### src/rtl/mbinit_sb_msg_tx_if.sv
// Sideband message transmitter bus: request side from the MBINIT FSM,
// serial frame and status side back to the FSM / sideband lane.
interface mbinit_sb_msg_tx_if #(
  parameter int SB_MSG_Width = 4
);
  logic                    i_tx_en;
  logic [SB_MSG_Width-1:0] i_encoded_SB_msg;
  logic                    i_msg_valid;
  logic                    o_sb_data;
  logic                    o_sb_data_valid;
  logic                    o_sb_busy;
  logic                    o_falling_edge_busy;
  logic                    o_overflow;
  logic [7:0]              o_tx_count;

  modport master (
    output i_tx_en,
    output i_encoded_SB_msg,
    output i_msg_valid,
    input  o_sb_data,
    input  o_sb_data_valid,
    input  o_sb_busy,
    input  o_falling_edge_busy,
    input  o_overflow,
    input  o_tx_count
  );

  modport slave (
    input  i_tx_en,
    input  i_encoded_SB_msg,
    input  i_msg_valid,
    output o_sb_data,
    output o_sb_data_valid,
    output o_sb_busy,
    output o_falling_edge_busy,
    output o_overflow,
    output o_tx_count
  );
endinterface

### src/rtl/mbinit_sb_msg_tx.sv
// Serialises encoded MBINIT sideband messages into start/data/parity/stop
// frames, with a one-entry pending slot and an enforced idle gap.
module mbinit_sb_msg_tx #(
  parameter int SB_MSG_Width = 4,
  parameter int GAP_CYCLES   = 2
) (
  input logic                  i_clk,
  input logic                  i_rst,
  mbinit_sb_msg_tx_if.slave    sb
);

  localparam int FL = SB_MSG_Width + 3;
  localparam int BW = $clog2(FL);
  localparam int W  = SB_MSG_Width;

  localparam logic [BW-1:0] BIT_LAST = BW'(FL - 1);
  localparam logic [3:0]    GAP_LAST = 4'(GAP_CYCLES - 1);

  localparam logic [1:0] S_IDLE  = 2'd0;
  localparam logic [1:0] S_SHIFT = 2'd1;
  localparam logic [1:0] S_GAP   = 2'd2;

  logic [1:0]    state_q, state_d;
  logic [FL-1:0] sh_q, sh_d;
  logic [BW-1:0] bit_q, bit_d;
  logic [3:0]    gap_q, gap_d;
  logic          pv_q, pv_d;
  logic [W-1:0]  pm_q, pm_d;
  logic [W-1:0]  last_q, last_d;
  logic          prev_q, prev_d;
  logic          ovf_q, ovf_d;
  logic [7:0]    cnt_q, cnt_d;

  logic          req;
  logic [W-1:0]  msg;

  function automatic logic [FL-1:0] mk_frame(
    input logic [W-1:0] m
  );
    return {1'b1, m, ^m, 1'b0};
  endfunction

  assign msg = sb.i_encoded_SB_msg;

  // Level-valid is turned into discrete requests: rising valid or new payload
  assign req = sb.i_tx_en & sb.i_msg_valid &
               (~prev_q | (msg != last_q));

  always_comb begin
    state_d = state_q;
    sh_d    = sh_q;
    bit_d   = bit_q;
    gap_d   = gap_q;
    pv_d    = pv_q & sb.i_tx_en;
    pm_d    = pm_q;
    ovf_d   = ovf_q;
    cnt_d   = cnt_q;
    last_d  = req ? msg : last_q;
    prev_d  = sb.i_msg_valid;

    unique case (state_q)
      S_IDLE: begin
        if (req) begin
          state_d = S_SHIFT;
          sh_d    = mk_frame(msg);
          bit_d   = '0;
        end
      end

      S_SHIFT: begin
        sh_d  = {sh_q[FL-2:0], 1'b0};
        bit_d = bit_q + 1'b1;
        if (bit_q == BIT_LAST) begin
          state_d = S_GAP;
          gap_d   = '0;
          cnt_d   = cnt_q + 8'd1;
        end
        if (req) begin
          if (!pv_q) begin
            pv_d = 1'b1;
            pm_d = msg;
          end else begin
            ovf_d = 1'b1;
          end
        end
      end

      S_GAP: begin
        gap_d = gap_q + 4'd1;
        if (gap_q == GAP_LAST) begin
          // Pending wins; a same-cycle request refills the freed slot
          if (pv_q && sb.i_tx_en) begin
            state_d = S_SHIFT;
            sh_d    = mk_frame(pm_q);
            bit_d   = '0;
            pv_d    = req;
            if (req) pm_d = msg;
          end else if (req) begin
            state_d = S_SHIFT;
            sh_d    = mk_frame(msg);
            bit_d   = '0;
          end else begin
            state_d = S_IDLE;
          end
        end else if (req) begin
          if (!pv_q) begin
            pv_d = 1'b1;
            pm_d = msg;
          end else begin
            ovf_d = 1'b1;
          end
        end
      end

      default: begin
        state_d = S_IDLE;
        pv_d    = 1'b0;
      end
    endcase
  end

  always_ff @(posedge i_clk or posedge i_rst) begin
    if (i_rst) begin
      state_q <= S_IDLE;
      sh_q    <= '0;
      bit_q   <= '0;
      gap_q   <= '0;
      pv_q    <= 1'b0;
      pm_q    <= '0;
      last_q  <= '0;
      prev_q  <= 1'b0;
      ovf_q   <= 1'b0;
      cnt_q   <= '0;
    end else begin
      state_q <= state_d;
      sh_q    <= sh_d;
      bit_q   <= bit_d;
      gap_q   <= gap_d;
      pv_q    <= pv_d;
      pm_q    <= pm_d;
      last_q  <= last_d;
      prev_q  <= prev_d;
      ovf_q   <= ovf_d;
      cnt_q   <= cnt_d;
    end
  end

  assign sb.o_sb_busy           = (state_q == S_SHIFT);
  assign sb.o_sb_data_valid     = (state_q == S_SHIFT);
  assign sb.o_sb_data           = (state_q == S_SHIFT) & sh_q[FL-1];
  assign sb.o_falling_edge_busy = (state_q == S_GAP) & (gap_q == 4'd0);
  assign sb.o_overflow          = ovf_q;
  assign sb.o_tx_count          = cnt_q;

endmodule

### src/flat_wrapper.sv
// flat-port wrapper written by rule: the top's interface ports become plain ports
module mbinit_sb_msg_tx_flat 
#(
  parameter int SB_MSG_Width = 4,
  parameter int GAP_CYCLES   = 2
)
  (i_clk, i_rst, sb_i_tx_en, sb_i_encoded_SB_msg, sb_i_msg_valid, sb_o_sb_data, sb_o_sb_data_valid, sb_o_sb_busy, sb_o_falling_edge_busy, sb_o_overflow, sb_o_tx_count);
  mbinit_sb_msg_tx_if #(.SB_MSG_Width(SB_MSG_Width)) sb_i ();
  input logic i_clk;
  input logic i_rst;
  input wire logic [$bits(sb_i.i_tx_en)-1:0] sb_i_tx_en;
  input wire logic [$bits(sb_i.i_encoded_SB_msg)-1:0] sb_i_encoded_SB_msg;
  input wire logic [$bits(sb_i.i_msg_valid)-1:0] sb_i_msg_valid;
  output wire logic [$bits(sb_i.o_sb_data)-1:0] sb_o_sb_data;
  output wire logic [$bits(sb_i.o_sb_data_valid)-1:0] sb_o_sb_data_valid;
  output wire logic [$bits(sb_i.o_sb_busy)-1:0] sb_o_sb_busy;
  output wire logic [$bits(sb_i.o_falling_edge_busy)-1:0] sb_o_falling_edge_busy;
  output wire logic [$bits(sb_i.o_overflow)-1:0] sb_o_overflow;
  output wire logic [$bits(sb_i.o_tx_count)-1:0] sb_o_tx_count;
  assign sb_i.i_tx_en = sb_i_tx_en;
  assign sb_i.i_encoded_SB_msg = sb_i_encoded_SB_msg;
  assign sb_i.i_msg_valid = sb_i_msg_valid;
  assign sb_o_sb_data = sb_i.o_sb_data;
  assign sb_o_sb_data_valid = sb_i.o_sb_data_valid;
  assign sb_o_sb_busy = sb_i.o_sb_busy;
  assign sb_o_falling_edge_busy = sb_i.o_falling_edge_busy;
  assign sb_o_overflow = sb_i.o_overflow;
  assign sb_o_tx_count = sb_i.o_tx_count;
  mbinit_sb_msg_tx #(.SB_MSG_Width(SB_MSG_Width), .GAP_CYCLES(GAP_CYCLES)) u_core (.i_clk(i_clk), .i_rst(i_rst), .sb(sb_i));
endmodule
### config.mk
export PLATFORM = ihp-sg13g2
export DESIGN_NAME = mbinit_sb_msg_tx_flat
export DESIGN_NICKNAME = d
export VERILOG_FILES = /design/src/rtl/mbinit_sb_msg_tx_if.sv /design/src/rtl/mbinit_sb_msg_tx.sv /design/src/flat_wrapper.sv
export SDC_FILE = /design/constraint.sdc
export NUM_CORES = 1
export LEC_CHECK = 0
export BUFFER_PORTS_ARGS = -buffer_cell sg13g2_buf_2
export CAP_MARGIN = 0
export CORE_MARGIN = 17
export CORE_UTILIZATION = 57
export DETAILED_ROUTE_END_ITERATION = 10
export GPL_ROUTABILITY_DRIVEN = 0
export PLACE_DENSITY = 0.8
export SLEW_MARGIN = 10
export SYNTH_ARGS = -nofsm -noshare
export SYNTH_HDL_FRONTEND = slang
export SYNTH_SLANG_ARGS = --single-unit
### constraint.sdc
create_clock -name i_clk -period 1.4 [get_ports i_clk]
set_input_delay 0.14 -clock i_clk [delete_from_list [all_inputs] [get_ports i_clk]]
set_output_delay 0.14 -clock i_clk [all_outputs]
set_load 0.03 [all_outputs]
# Word-level counts from Yosys, hierarchy flattened
# Cells that the tools add are included.
[totals]
ff_bits = 35
latch_bits = 0
ram_bits = 0
rom_bits = 0
in_bits = 8
wordCells = 75
n_memories = 0
[op_classes]
n_addsub = 3
mul = 0
n_div = 0
order_cmp = 0
eq_ne = 11
n_shift = 0
muxes = 31
bitwise_logic = 7
reduce_logical = 13
[op_table]
columns = ["operator", "count"]
rows = [
  ["$mux 4", 6],
  ["$mux 7", 3],
  ["$pmux 7 s3", 1],
  ["$pmux 4 s2", 2],
  ["$mux 3", 3],
  ["$pmux 3 s3", 1],
  ["$add 8x1->8 const B", 1],
  ["$mux 1", 8],
  ["$mux 2", 4],
  ["$reduce_and 2->1", 4],
  ["$reduce_xor 4->1", 2],
  ["$ne 2x1->1 const B", 3],
  ["$pmux 2 s3", 1],
  ["$reduce_and 3->1", 2],
  ["$and 1x1->1", 5],
  ["$add 4x1->4 const B", 1],
  ["$eq 4x1->1 const B", 1],
  ["$logic_not 4->1", 1],
  ["$ne 4x4->1", 1],
  ["$add 3x1->3 const B", 1],
  ["$eq 3x3->1 const B", 1],
  ["$ne 3x2->1 const B", 1],
  ["$ne 3x3->1 const B", 1],
  ["$pmux 1 s3", 1],
  ["other kinds (10)", 10],
]

# Longest topological paths before layout
# Gate-level depths: netlist (run 1).
[depth]
ltp_word = 7
mapped_depth = 6
mapped_depth_nobuf = 5

# Worst setup path after synthesis (run 1)
# Ideal clock, no wire load.
[synth_path]
path_type = "register -> register"
start = "reg u_core.state_q[1]"
end = "reg u_core.pm_q[0]"
t_arrival_ns = 1.011
required_ns = 1.278
slack_ns = 0.267
stages_incl_launch_ff = 7
n_path_buf = 1
period_less_slack_ns = 1.133
path_cell_list = "dfrbpq_1 -> nand2b_1 -> buf_4 -> inv_1 -> a221oi_1 -> nor2_2 -> mux2_1"
[synth_via]
elab_chain_len = 3
elab_cells_between_ends = 7
cone_classes = "4 x eq/ne; 1 x mux; 2 x reduce/logical"
[synth_rtl]
columns = ["element", "line", "text"]
rows = [
  ["from (decl)", "mbinit_sb_msg_tx.sv:23", "logic [1:0] state_q, state_d;"],
  ["from (signal assigned)", "mbinit_sb_msg_tx.sv:135", "state_q <= state_d;"],
  ["$eq 2x1->1 *", "--", ""],
  ["named net sb_o_sb_busy", "flat_wrapper.sv:16", "output wire logic [$bits(sb_i.o_sb_busy)-1:0] sb_o_sb_busy;"],
  ["$reduce_bool 2->1 (no source line)", "--", ""],
  ["$reduce_and 3->1 (no source line)", "--", ""],
  ["to (signal assigned)", "mbinit_sb_msg_tx.sv:140", "pm_q <= pm_d;"],
  ["to (decl)", "mbinit_sb_msg_tx.sv:28", "logic [W-1:0] pm_q, pm_d;"],
]
# Mark *: on every way through the listed nets, which the timed path passes. The rest lies on a longest branch.
# A chain may end at the register's enable or synchronous reset.

# Worst setup path after layout (run 1)
[layout_path]
start = "reg u_core.state_q[1]"
end = "out sb_o_falling_edge_busy"
[layout_via]
elab_chain_len = 2
[layout_rtl]
columns = ["element", "line", "text"]
rows = [
  ["$eq 2x2->1", "mbinit_sb_msg_tx.sv:151", "assign sb.o_falling_edge_busy = (state_q == S_GAP) & (gap_q == 4'd0);"],
  ["$and 1x1->1", "mbinit_sb_msg_tx.sv:151", ""],
  ["to (decl)", "flat_wrapper.sv:17", "output wire logic [$bits(sb_i.o_falling_edge_busy)-1:0] sb_o_falling_edge_busy;"],
]
# No other way between the ends.

==> results of run 1 <==
[registers in the layout (all words and copies together) (netlist names)]
signal	count
u_core.sb.o_tx_count	8
u_core.prev_q	1
u_core.last_q	4
u_core.state_q	2
u_core.gap_q	4
u_core.pm_q	4
u_core.sb.o_overflow	1
u_core.bit_q	3
u_core.sh_q	7
u_core.pv_q	1
[layout by cell type (no fill, tap or decap), drive strengths merged, types with 3 or more instances in the layout]
cell type,instances
buf,41
nor3,3
a221oi,7
xor2,9
o21ai,12
a21oi,7
xnor2,10
a21o,7
dfrbpq,35
nor2,13
inv,17
and2,10
nand3,7
nand2,9
nor2b,3
mux2,8
[critical path, cell delays in order, from the launching register on]
cell      delay, ns
dfrbpq_1       0.25
nor2b_2        0.18
buf_2          0.14
nor2b_2        0.13
and2_1         0.10
buf_2          0.11
[power by group]
part	switching [mW]	total [mW]	internal, mW
sequential	0.153	1.90	1.74
combinational	0.464	0.814	0.349
clock	0.231	0.477	0.246
[worst paths after layout]
| path | slack (ns) | start | end |
|---|---|---|---|
| worst min-delay path | 0.16 | sb_i_encoded_SB_msg[2] | u_core.pm_q[2] |
| worst max-delay path | 0.13 | u_core.state_q[1] | sb_o_falling_edge_busy |
| min in group asynchronous | 0.27 | i_rst | u_core.sb.o_tx_count[0] |
| worst max register to register | 0.18 | u_core.state_q[1] | u_core.sh_q[3] |
| max in group asynchronous | 0.73 | i_rst | u_core.sh_q[4] |
| worst min register to register | 0.28 | u_core.sh_q[0] | u_core.sh_q[0] |
[what timing repair did]
action                                  4_1_cts  5_1_grt
gates resized for setup                       1        3
endpoints found under the hold margin         0        1
endpoints found under the setup margin        1        3
hold buffers                                  0        1
setup buffers                                 0        0
[per-layer routing]
| metal | vias up | part of all wire (%) | wire, µm |
|---|---|---|---|
| Metal1 | 693 | - | - |
| Metal2 | 583 | 56 | 2680 |
| Metal3 | 21 | 42 | 2040 |
| Metal4 | 0 | 1.7 | 82 |
| Metal5 | - | 0 | 0 |
[through the flow]
step / instance area, µm² / setup WS, ns / util (%) / instances / total power, mW
3_3_place_gp: 3370 / 0.216 / 63.4 / 196 / 2.67
5_1_grt: 3550 / 0.0304 / 66.9 / 211 / 3.35
4_1_cts: 3530 / 0.0449 / 66.4 / 210 / 3.19
6_report: 3550 / 0.129 / 66.9 / 211 / 3.19
2_1_floorplan: 3140 / 0.267 / - / 169 / 2.48
3_5_place_dp: 3370 / 0.177 / 63.4 / 196 / 2.70
[logic make-up (layout without fill, tap and decap cells)]
kind of cell	after synthesis	after routing	synth area share, %
xor+xnor	19	19	8.78
buf+inv	17	59	3.58
flops	35	35	54.6
mux	8	8	4.62
compound gates	35	35	12.4
simple gates	55	55	16.1
[final cells by class]
cell class              count  share of cell area, %
clock buffers               9                   3.68
clock inverters             5                  0.766
inverters                  12                   1.84
multi-input cells         117                   37.3
flip-flops and latches     35                   48.3
repair buffers             33                   8.18
==> flow_summary_export.csv, run 1 <==
group,metric,value,unit
power_and_ir_drop,leakage,131,nW
route,routed_wl,4810,µm
clock_tree,clkLatencyLatePin,0.22,ns
finish,fill_cells,251,
placement,place_hpwl,3530,µm
logic_synthesis,synth_area_leaders,"dfrbpq_1, mux2_1, xnor2_1",
power_and_ir_drop,ir_worst_vdd,9.21,mV
clock_tree,numCtsBuffers,9,
logic_synthesis,postSynthCellCount,169,
global_routing,use_metal3,8.66,%
timing,final.setup.tns,0,ns
floorplanning,io_pins,21,
timing,fin_crit,1.27,ns
setup_path,cp-end-kind,"primary output",
timing,rsz0062_at_grt,"false",
setup_path,crit_required,1.26,ns
logic_synthesis,synth-seq-area-share,54.6,%
floorplanning,start_util,59.2,%
clock_tree,max-clock-path-buffers,2,
route,antenna_left,0,
setup_path,crit_fanout,7,
run,cap_violations,0,
timing,finalHoldViolations,0,
global_routing,grt_start_max_net_pins,9,
timing,slew_headroom,91.3,%
floorplanning,die_w,108,µm
floorplanning,taps,0,
route,firstDrtPassIters,4,
global_routing,groute.layer.metal2.usage,16.2,%
global_routing,grtUsageTotal,5.95,%
logic_synthesis,synth_ff_type,"dfrbpq_1",
timing,finalClockSkew,0.00250,ns
setup_path,path_class,"flip-flop to primary output",
route,routedWlPerCell,22.8,µm
setup_path,r2r_cells,6,
logic_synthesis,synth_most_common_cell,"dfrbpq_1",
clock_tree,htree_levels,3,
setup_path,start_kind,"flip-flop",
timing,finalCritPeriodShare,90.8,%
route,drtIter0Drc,78,
clock_tree,clock-sinks,35,
route,route.detailed.drc,0,
finish,multi_input_area,1320,µm²
finish,drive_above_1_share,18.5,%
clock_tree,clockRootBuffer,"buf_4",
timing,setup_viol,0,
route,num_vias,1297,
logic_synthesis,ys_warn_count,1,
setup_path,cp.arrival,1.13,ns
timing,max_freq,0.787,GHz
logic_synthesis,ys_ff_latch,35,
worst_hold_path,hold_path_depth,2,
global_routing,grt_pass1_vias,1337,
power_and_ir_drop,powerDensity,897,nW/µm²
logic_synthesis,synth_fp_nets,177,
finish,nNetsFinal,216,
logic_synthesis,synth.top_cell.area_share,54.6,%
status,status,"completed",
global_routing,grt_busiest_layer,"Metal2",
route,viasPerCell,6.15,
logic_synthesis,yosys.cell_types.count,28,
floorplanning,die_h,108,µm
timing,slew_violations,0,
finish,register_area,1710,µm²
logic_synthesis,syn-cell-area,3140,µm²
timing,fin_hold_ws,0.161,ns
timing,tightest_slew,0.219,ns
global_routing,antenna_found_initial,0,
placement,port_buffers,20,
floorplanning,core_area,5310,µm²
floorplanning,num_rows,19,
finish,antennaDiodeCount,0,
finish,synthToLayoutAreaGrowth,13.0,%
worst_hold_path,min_path_type,"primary input to flip-flop",
clock_tree,cts_tree,"done",
logic_synthesis,synthTopCellsByCount,"dfrbpq_1, inv_1, o21ai_1, nor2_1",
global_routing,metal4_usage,0,%
clock_tree,clk_pin_slew,0.04,ns
logic_synthesis,avgSynthCellArea,18.6,µm²
logic_synthesis,synth_top_cell_by_area,"dfrbpq_1",
timing,drv_fanout,0,
global_routing,overflow,0,
global_routing,grt_pass1_wl,7880,µm
floorplanning,dieArea,11700,µm²
No activity file was read; power rests on OpenSTA's default activity.
==> run 2: changes to the inputs <==
HOLD_SLACK_MARGIN = 0.1   (was not set)
MAX_ROUTING_LAYER = Metal4   (was not set)
==> run 2 against run 1 <==
Effect of this change:
- combinational power barely moved
- sequential share of layout area did not move
- sequential cell count did not move
- setup slack got worse by 0.0026 ns
- cell area did not move
- critical path type unchanged
- critical endpoint unchanged
==> flow_summary_export.csv, run 2 (same netlist as run 1, synthesis figures left out) <==
group,metric,value,unit
clock_tree,clk_pin_slew,0.04,ns
global_routing,grt_pass1_wl,7960,µm
finish,nNetsFinal,216,
setup_path,cp.arrival,1.13,ns
finish,drive_above_1_share,18.5,%
finish,fill_cells,251,
timing,finalHoldViolations,0,
setup_path,path_cells,"nor2b_2 > buf_2 > nor2b_2 > and2_1 > buf_2",
timing,finalClockSkew,0.00237,ns
power_and_ir_drop,leakage,131,nW
clock_tree,clkLatencyLatePin,0.21,ns
route,routed_wl,4770,µm
clock_tree,clockRootBuffer,"buf_4",
power_and_ir_drop,pwr-share-comb,25.6,%
route,wl_metal2,2650,µm
clock_tree,max-clock-path-buffers,2,
timing,finalCritPeriodShare,90.9,%
setup_path,cp_slowest_cell,"dfrbpq_1",
global_routing,grt_start_max_net_pins,9,
route,routedWlPerCell,22.6,µm
placement,port_buffers,20,
setup_path,crit_fanout,7,
clock_tree,cts_tree,"done",
setup_path,crit_required,1.26,ns
setup_path,start_kind,"flip-flop",
floorplanning,start_util,59.2,%
power_and_ir_drop,p_sw_share,26.6,%
timing,final.setup.tns,0,ns
route,firstDrtPassIters,4,
timing,tightest_slew,0.220,ns
floorplanning,taps,0,
clock_tree,cts_setup_buffers,0,
power_and_ir_drop,internal_power,2.34,mW
timing,rsz0062_at_grt,"false",
worst_hold_path,min_path_type,"primary input to flip-flop",
clock_tree,numCtsBuffers,9,
route,num_vias,1286,
finish,synthToLayoutAreaGrowth,13.0,%
power_and_ir_drop,ir_worst_vdd,9.24,mV
route,viasPerCell,6.09,
route,route.detailed.drc,0,
finish,final_cell_mix,"dfrbpq_1, buf_2, inv_1",
global_routing,grt_pass1_vias,1339,
timing,slew_violations,0,
status,status,"completed",
route,drtIter0Drc,76,
finish,register_area,1710,µm²
run,cap_violations,0,
power_and_ir_drop,powerDensity,897,nW/µm²
timing,setup_viol,0,
power_and_ir_drop,p_switching,0.847,mW
route,wl_metal3,2010,µm
floorplanning,dieArea,11700,µm²
finish,layout_commonest_cell,"dfrbpq_1",
power_and_ir_drop,power,3.18,mW
timing,max_freq,0.785,GHz
floorplanning,io_pins,21,
route,top_layer_used,"Metal4",
floorplanning,num_rows,19,
finish,multi_input_area,1320,µm²
global_routing,antenna_found_initial,0,
setup_path,worst_path_largest_cell_delay,0.25,ns
route,metal4_length,110,µm
timing,slew_headroom,91.2,%
setup_path,cp-end-kind,"primary output",
setup_path,path_class,"flip-flop to primary output",
timing,drv_fanout,0,
clock_tree,htree_levels,3,
timing,fin_crit,1.27,ns
timing,fin_hold_ws,0.162,ns
placement,place_hpwl,3530,µm
finish,largest_reg_flops,8,
global_routing,grtUsageTotal,8.36,%
clock_tree,clock-sinks,35,
global_routing,overflow,0,
power_and_ir_drop,seq_power_share,59.5,%
floorplanning,core_area,5310,µm²
floorplanning,die_w,108,µm
finish,antennaDiodeCount,0,
power_and_ir_drop,clock_power_share,14.9,%
route,antenna_left,0,
floorplanning,die_h,108,µm
## run 2: cell counts in the layout (fill, tap and decap cells not counted)
Identical to the previous run, type by type.
## run 2: per-stage QoR
step | setup WS (ns) | instance area, µm² | instances | utilization (%)
floorplan | 0.267 | 3140 | 169 | -
global placement | 0.216 | 3370 | 196 | 63.4
detailed placement | 0.177 | 3370 | 196 | 63.4
CTS | 0.0449 | 3540 | 211 | 66.7
global route | 0.0304 | 3550 | 211 | 66.9
finish | 0.127 | 3550 | 211 | 66.9
## run 2: worst max-delay path, delay by kind of cell, from the launching register on
family,cells,cell delay (ns)
AND/OR/NAND/NOR,3,0.42
flip-flops,1,0.25
buffers and inverters,2,0.25
## run 2: layer usage
metal | vias to the layer above | track usage [%]
Metal1 | 691 | -
Metal2 | 569 | 16.3
Metal3 | 26 | 8.63
Metal4 | 0 | 0
Metal5 | - | -
## run 2: what timing repair did
item,in CTS,in global routing
pin swaps,0,0
hold buffers,1,0
setup endpoints to repair,1,3
endpoints found under the hold margin,1,0
gates resized for setup,1,3
## run 2: path summary, 6_finish.rpt
check,to,slack (ns),cells after the start,start
min in group asynchronous,u_core.state_q[1],0.28,2,i_rst
min,u_core.pm_q[1],0.16,2,sb_i_encoded_SB_msg[1]
min reg2reg,u_core.sh_q[0],0.28,1,u_core.sh_q[0]
max in group asynchronous,u_core.sh_q[0],0.73,4,i_rst
max reg2reg,u_core.sh_q[3],0.17,6,u_core.state_q[1]
max,sb_o_falling_edge_busy,0.13,5,u_core.state_q[1]
## run 2: power by group through the flow
| stage | sequential (mW) | combinational (mW) | clock [mW] |
|---|---|---|---|
| 2_1_floorplan | 1.90 | 0.574 | 0 |
| 3_3_place_gp | 1.89 | 0.776 | 0 |
| 3_5_place_dp | 1.91 | 0.797 | 0 |
| 4_1_cts | 1.89 | 0.813 | 0.488 |
| 5_1_grt | 1.92 | 0.900 | 0.533 |
| 6_report | 1.90 | 0.815 | 0.474 |
## run 2: final cells by class
class / instances / area share [%]
multi-input combinational: 117 / 37.3
inverter: 12 / 1.84
clock inverter: 5 / 0.766
sequential: 35 / 48.3
clock buffer: 9 / 3.68
timing repair buffer: 33 / 8.18
==> run 3: changes to the inputs <==
RECOVER_POWER = 25   (was not set)
==> run 3 against run 2 <==
Effect of this change:
- sequential cell count unchanged
- final cell count is the same
- maximum frequency barely moved
- worst hold slack is the same
- combinational power about the same
- critical path type unchanged
- largest power group unchanged
- highest routed layer unchanged
==> flow_summary_export.csv, run 3 (same netlist as run 1, synthesis figures left out) <==
group,metric,value,unit
route,viasPerCell,6.11,
clock_tree,clk_pin_slew,0.04,ns
finish,fin_util,66.8,%
setup_path,cp.arrival,1.13,ns
worst_hold_path,min_path_type,"primary input to flip-flop",
global_routing,overflow,0,
finish,final_cell_mix,"dfrbpq_1, buf_2, inv_1",
placement,port_buffers,20,
floorplanning,start_util,59.2,%
power_and_ir_drop,leakage,130,nW
route,routedWlPerCell,22.6,µm
timing,max_freq,0.785,GHz
route,firstDrtPassIters,4,
floorplanning,num_rows,19,
route,wl_metal2,2650,µm
global_routing,grt_start_max_net_pins,9,
setup_path,worst-path-buf-inv,2,
timing,fin_crit,1.27,ns
setup_path,start_kind,"flip-flop",
timing,rsz0062_at_grt,"false",
setup_path,path_class,"flip-flop to primary output",
finish,nNetsFinal,216,
finish,synthToLayoutAreaGrowth,12.9,%
floorplanning,taps,0,
power_and_ir_drop,ir_worst_vdd,9.25,mV
timing,final.setup.tns,0,ns
finish,drive_above_1_share,17.5,%
timing,tightest_slew,0.237,ns
clock_tree,clock-sinks,35,
global_routing,grt_pass1_vias,1339,
clock_tree,numCtsBuffers,9,
clock_tree,max-clock-path-buffers,2,
clock_tree,htree_levels,3,
floorplanning,io_pins,21,
floorplanning,dieArea,11700,µm²
floorplanning,die_h,108,µm
route,antenna_left,0,
timing,finalClockSkew,0.00237,ns
finish,antennaDiodeCount,0,
global_routing,grtUsageTotal,8.36,%
floorplanning,core_area,5310,µm²
setup_path,cp-end-kind,"primary output",
global_routing,antenna_found_initial,0,
clock_tree,clockRootBuffer,"buf_4",
route,routed_wl,4770,µm
global_routing,grt_pass1_wl,7960,µm
floorplanning,die_w,108,µm
route,drtIter0Drc,78,
finish,layout_commonest_cell,"dfrbpq_1",
status,status,"completed",
setup_path,worst_path_largest_cell_delay,0.25,ns
placement,place_hpwl,3530,µm
setup_path,path_cells,"nor2b_2 > buf_2 > nor2b_2 > and2_1 > buf_2",
timing,slew_violations,0,
setup_path,cp_slowest_cell,"dfrbpq_1",
route,route.detailed.drc,0,
run,cap_violations,0,
route,metal4_length,110,µm
route,wl_metal3,2000,µm
clock_tree,clkLatencyLatePin,0.21,ns
timing,drv_fanout,0,
timing,slew_headroom,90.5,%
timing,finalCritPeriodShare,90.9,%
clock_tree,cts_tree,"done",
clock_tree,cts_setup_buffers,0,
route,top_layer_used,"Metal4",
power_and_ir_drop,powerDensity,898,nW/µm²
finish,largest_reg_flops,8,
route,num_vias,1289,
setup_path,crit_required,1.26,ns
timing,finalHoldViolations,0,
setup_path,path_delay_family,"simple AND/OR/NAND/NOR gates",
setup_path,crit_fanout,7,
timing,setup_viol,0,
## run 3: cell types whose count changed in the layout (fill, tap and decap cells not counted)
| cell | delta |
|---|---|
| buf_1 | +2 |
| buf_2 | -2 |
## run 3: path summary, 6_finish.rpt
path | startpoint | endpoint | slack [ns] | cells after the start
worst min-delay path | sb_i_encoded_SB_msg[1] | u_core.pm_q[1] | 0.16 | 2
max in group asynchronous | i_rst | u_core.sh_q[0] | 0.67 | 4
worst max register to register | u_core.state_q[1] | u_core.sh_q[3] | 0.17 | 6
worst max-delay path | u_core.state_q[1] | sb_o_falling_edge_busy | 0.13 | 5
min in group asynchronous | i_rst | u_core.state_q[1] | 0.27 | 2
worst min register to register | u_core.sh_q[0] | u_core.sh_q[0] | 0.28 | 1
## run 3: metrics by stage
stage	power (mW)	worst slack (ns)	hold WS, ns	instance area (µm²)	std cells
final	3.18	0.127	0.162	3550	211
after global routing	3.35	0.0304	0.150	3550	211
after CTS	3.19	0.0449	0.153	3540	211
after detailed placement	2.70	0.177	0.245	3370	196
after global placement	2.67	0.216	0.243	3370	196
after floorplan	2.48	0.267	0.172	3140	169
## run 3: layer usage
metal,track usage [%],vias up
Metal4,0,0
Metal2,16.3,571
Metal1,-,692
Metal5,-,-
Metal3,8.63,26
## run 3: final cells by class
class | instances | area (µm²)
Clock inverter | 5 | 27.2
Sequential cell | 35 | 1710
Timing Repair Buffer | 33 | 287
Clock buffer | 9 | 131
Fill cell | 252 | 1760
Inverter | 12 | 65.3
Multi-Input combinational cell | 117 | 1320
## run 3: repair_timing
item | in CTS | in global routing
hold endpoints to repair | 1 | 0
hold buffers | 1 | 0
resized for setup | 1 | 3
setup endpoints to repair | 1 | 3
## run 3: worst reg2reg max path: stages, from the launching register on
cell and delay [ns]:
dfrbpq_1 0.25, nand2b_1 0.12, buf_1 0.17, inv_1 0.11
a21oi_1 0.15, a21oi_2 0.17, o21ai_1 0.14
## run 3: power breakdown
part	total, mW	switching, mW	internal (mW)
clock network	0.474	0.228	0.246
logic	0.814	0.465	0.348
registers	1.90	0.153	1.74
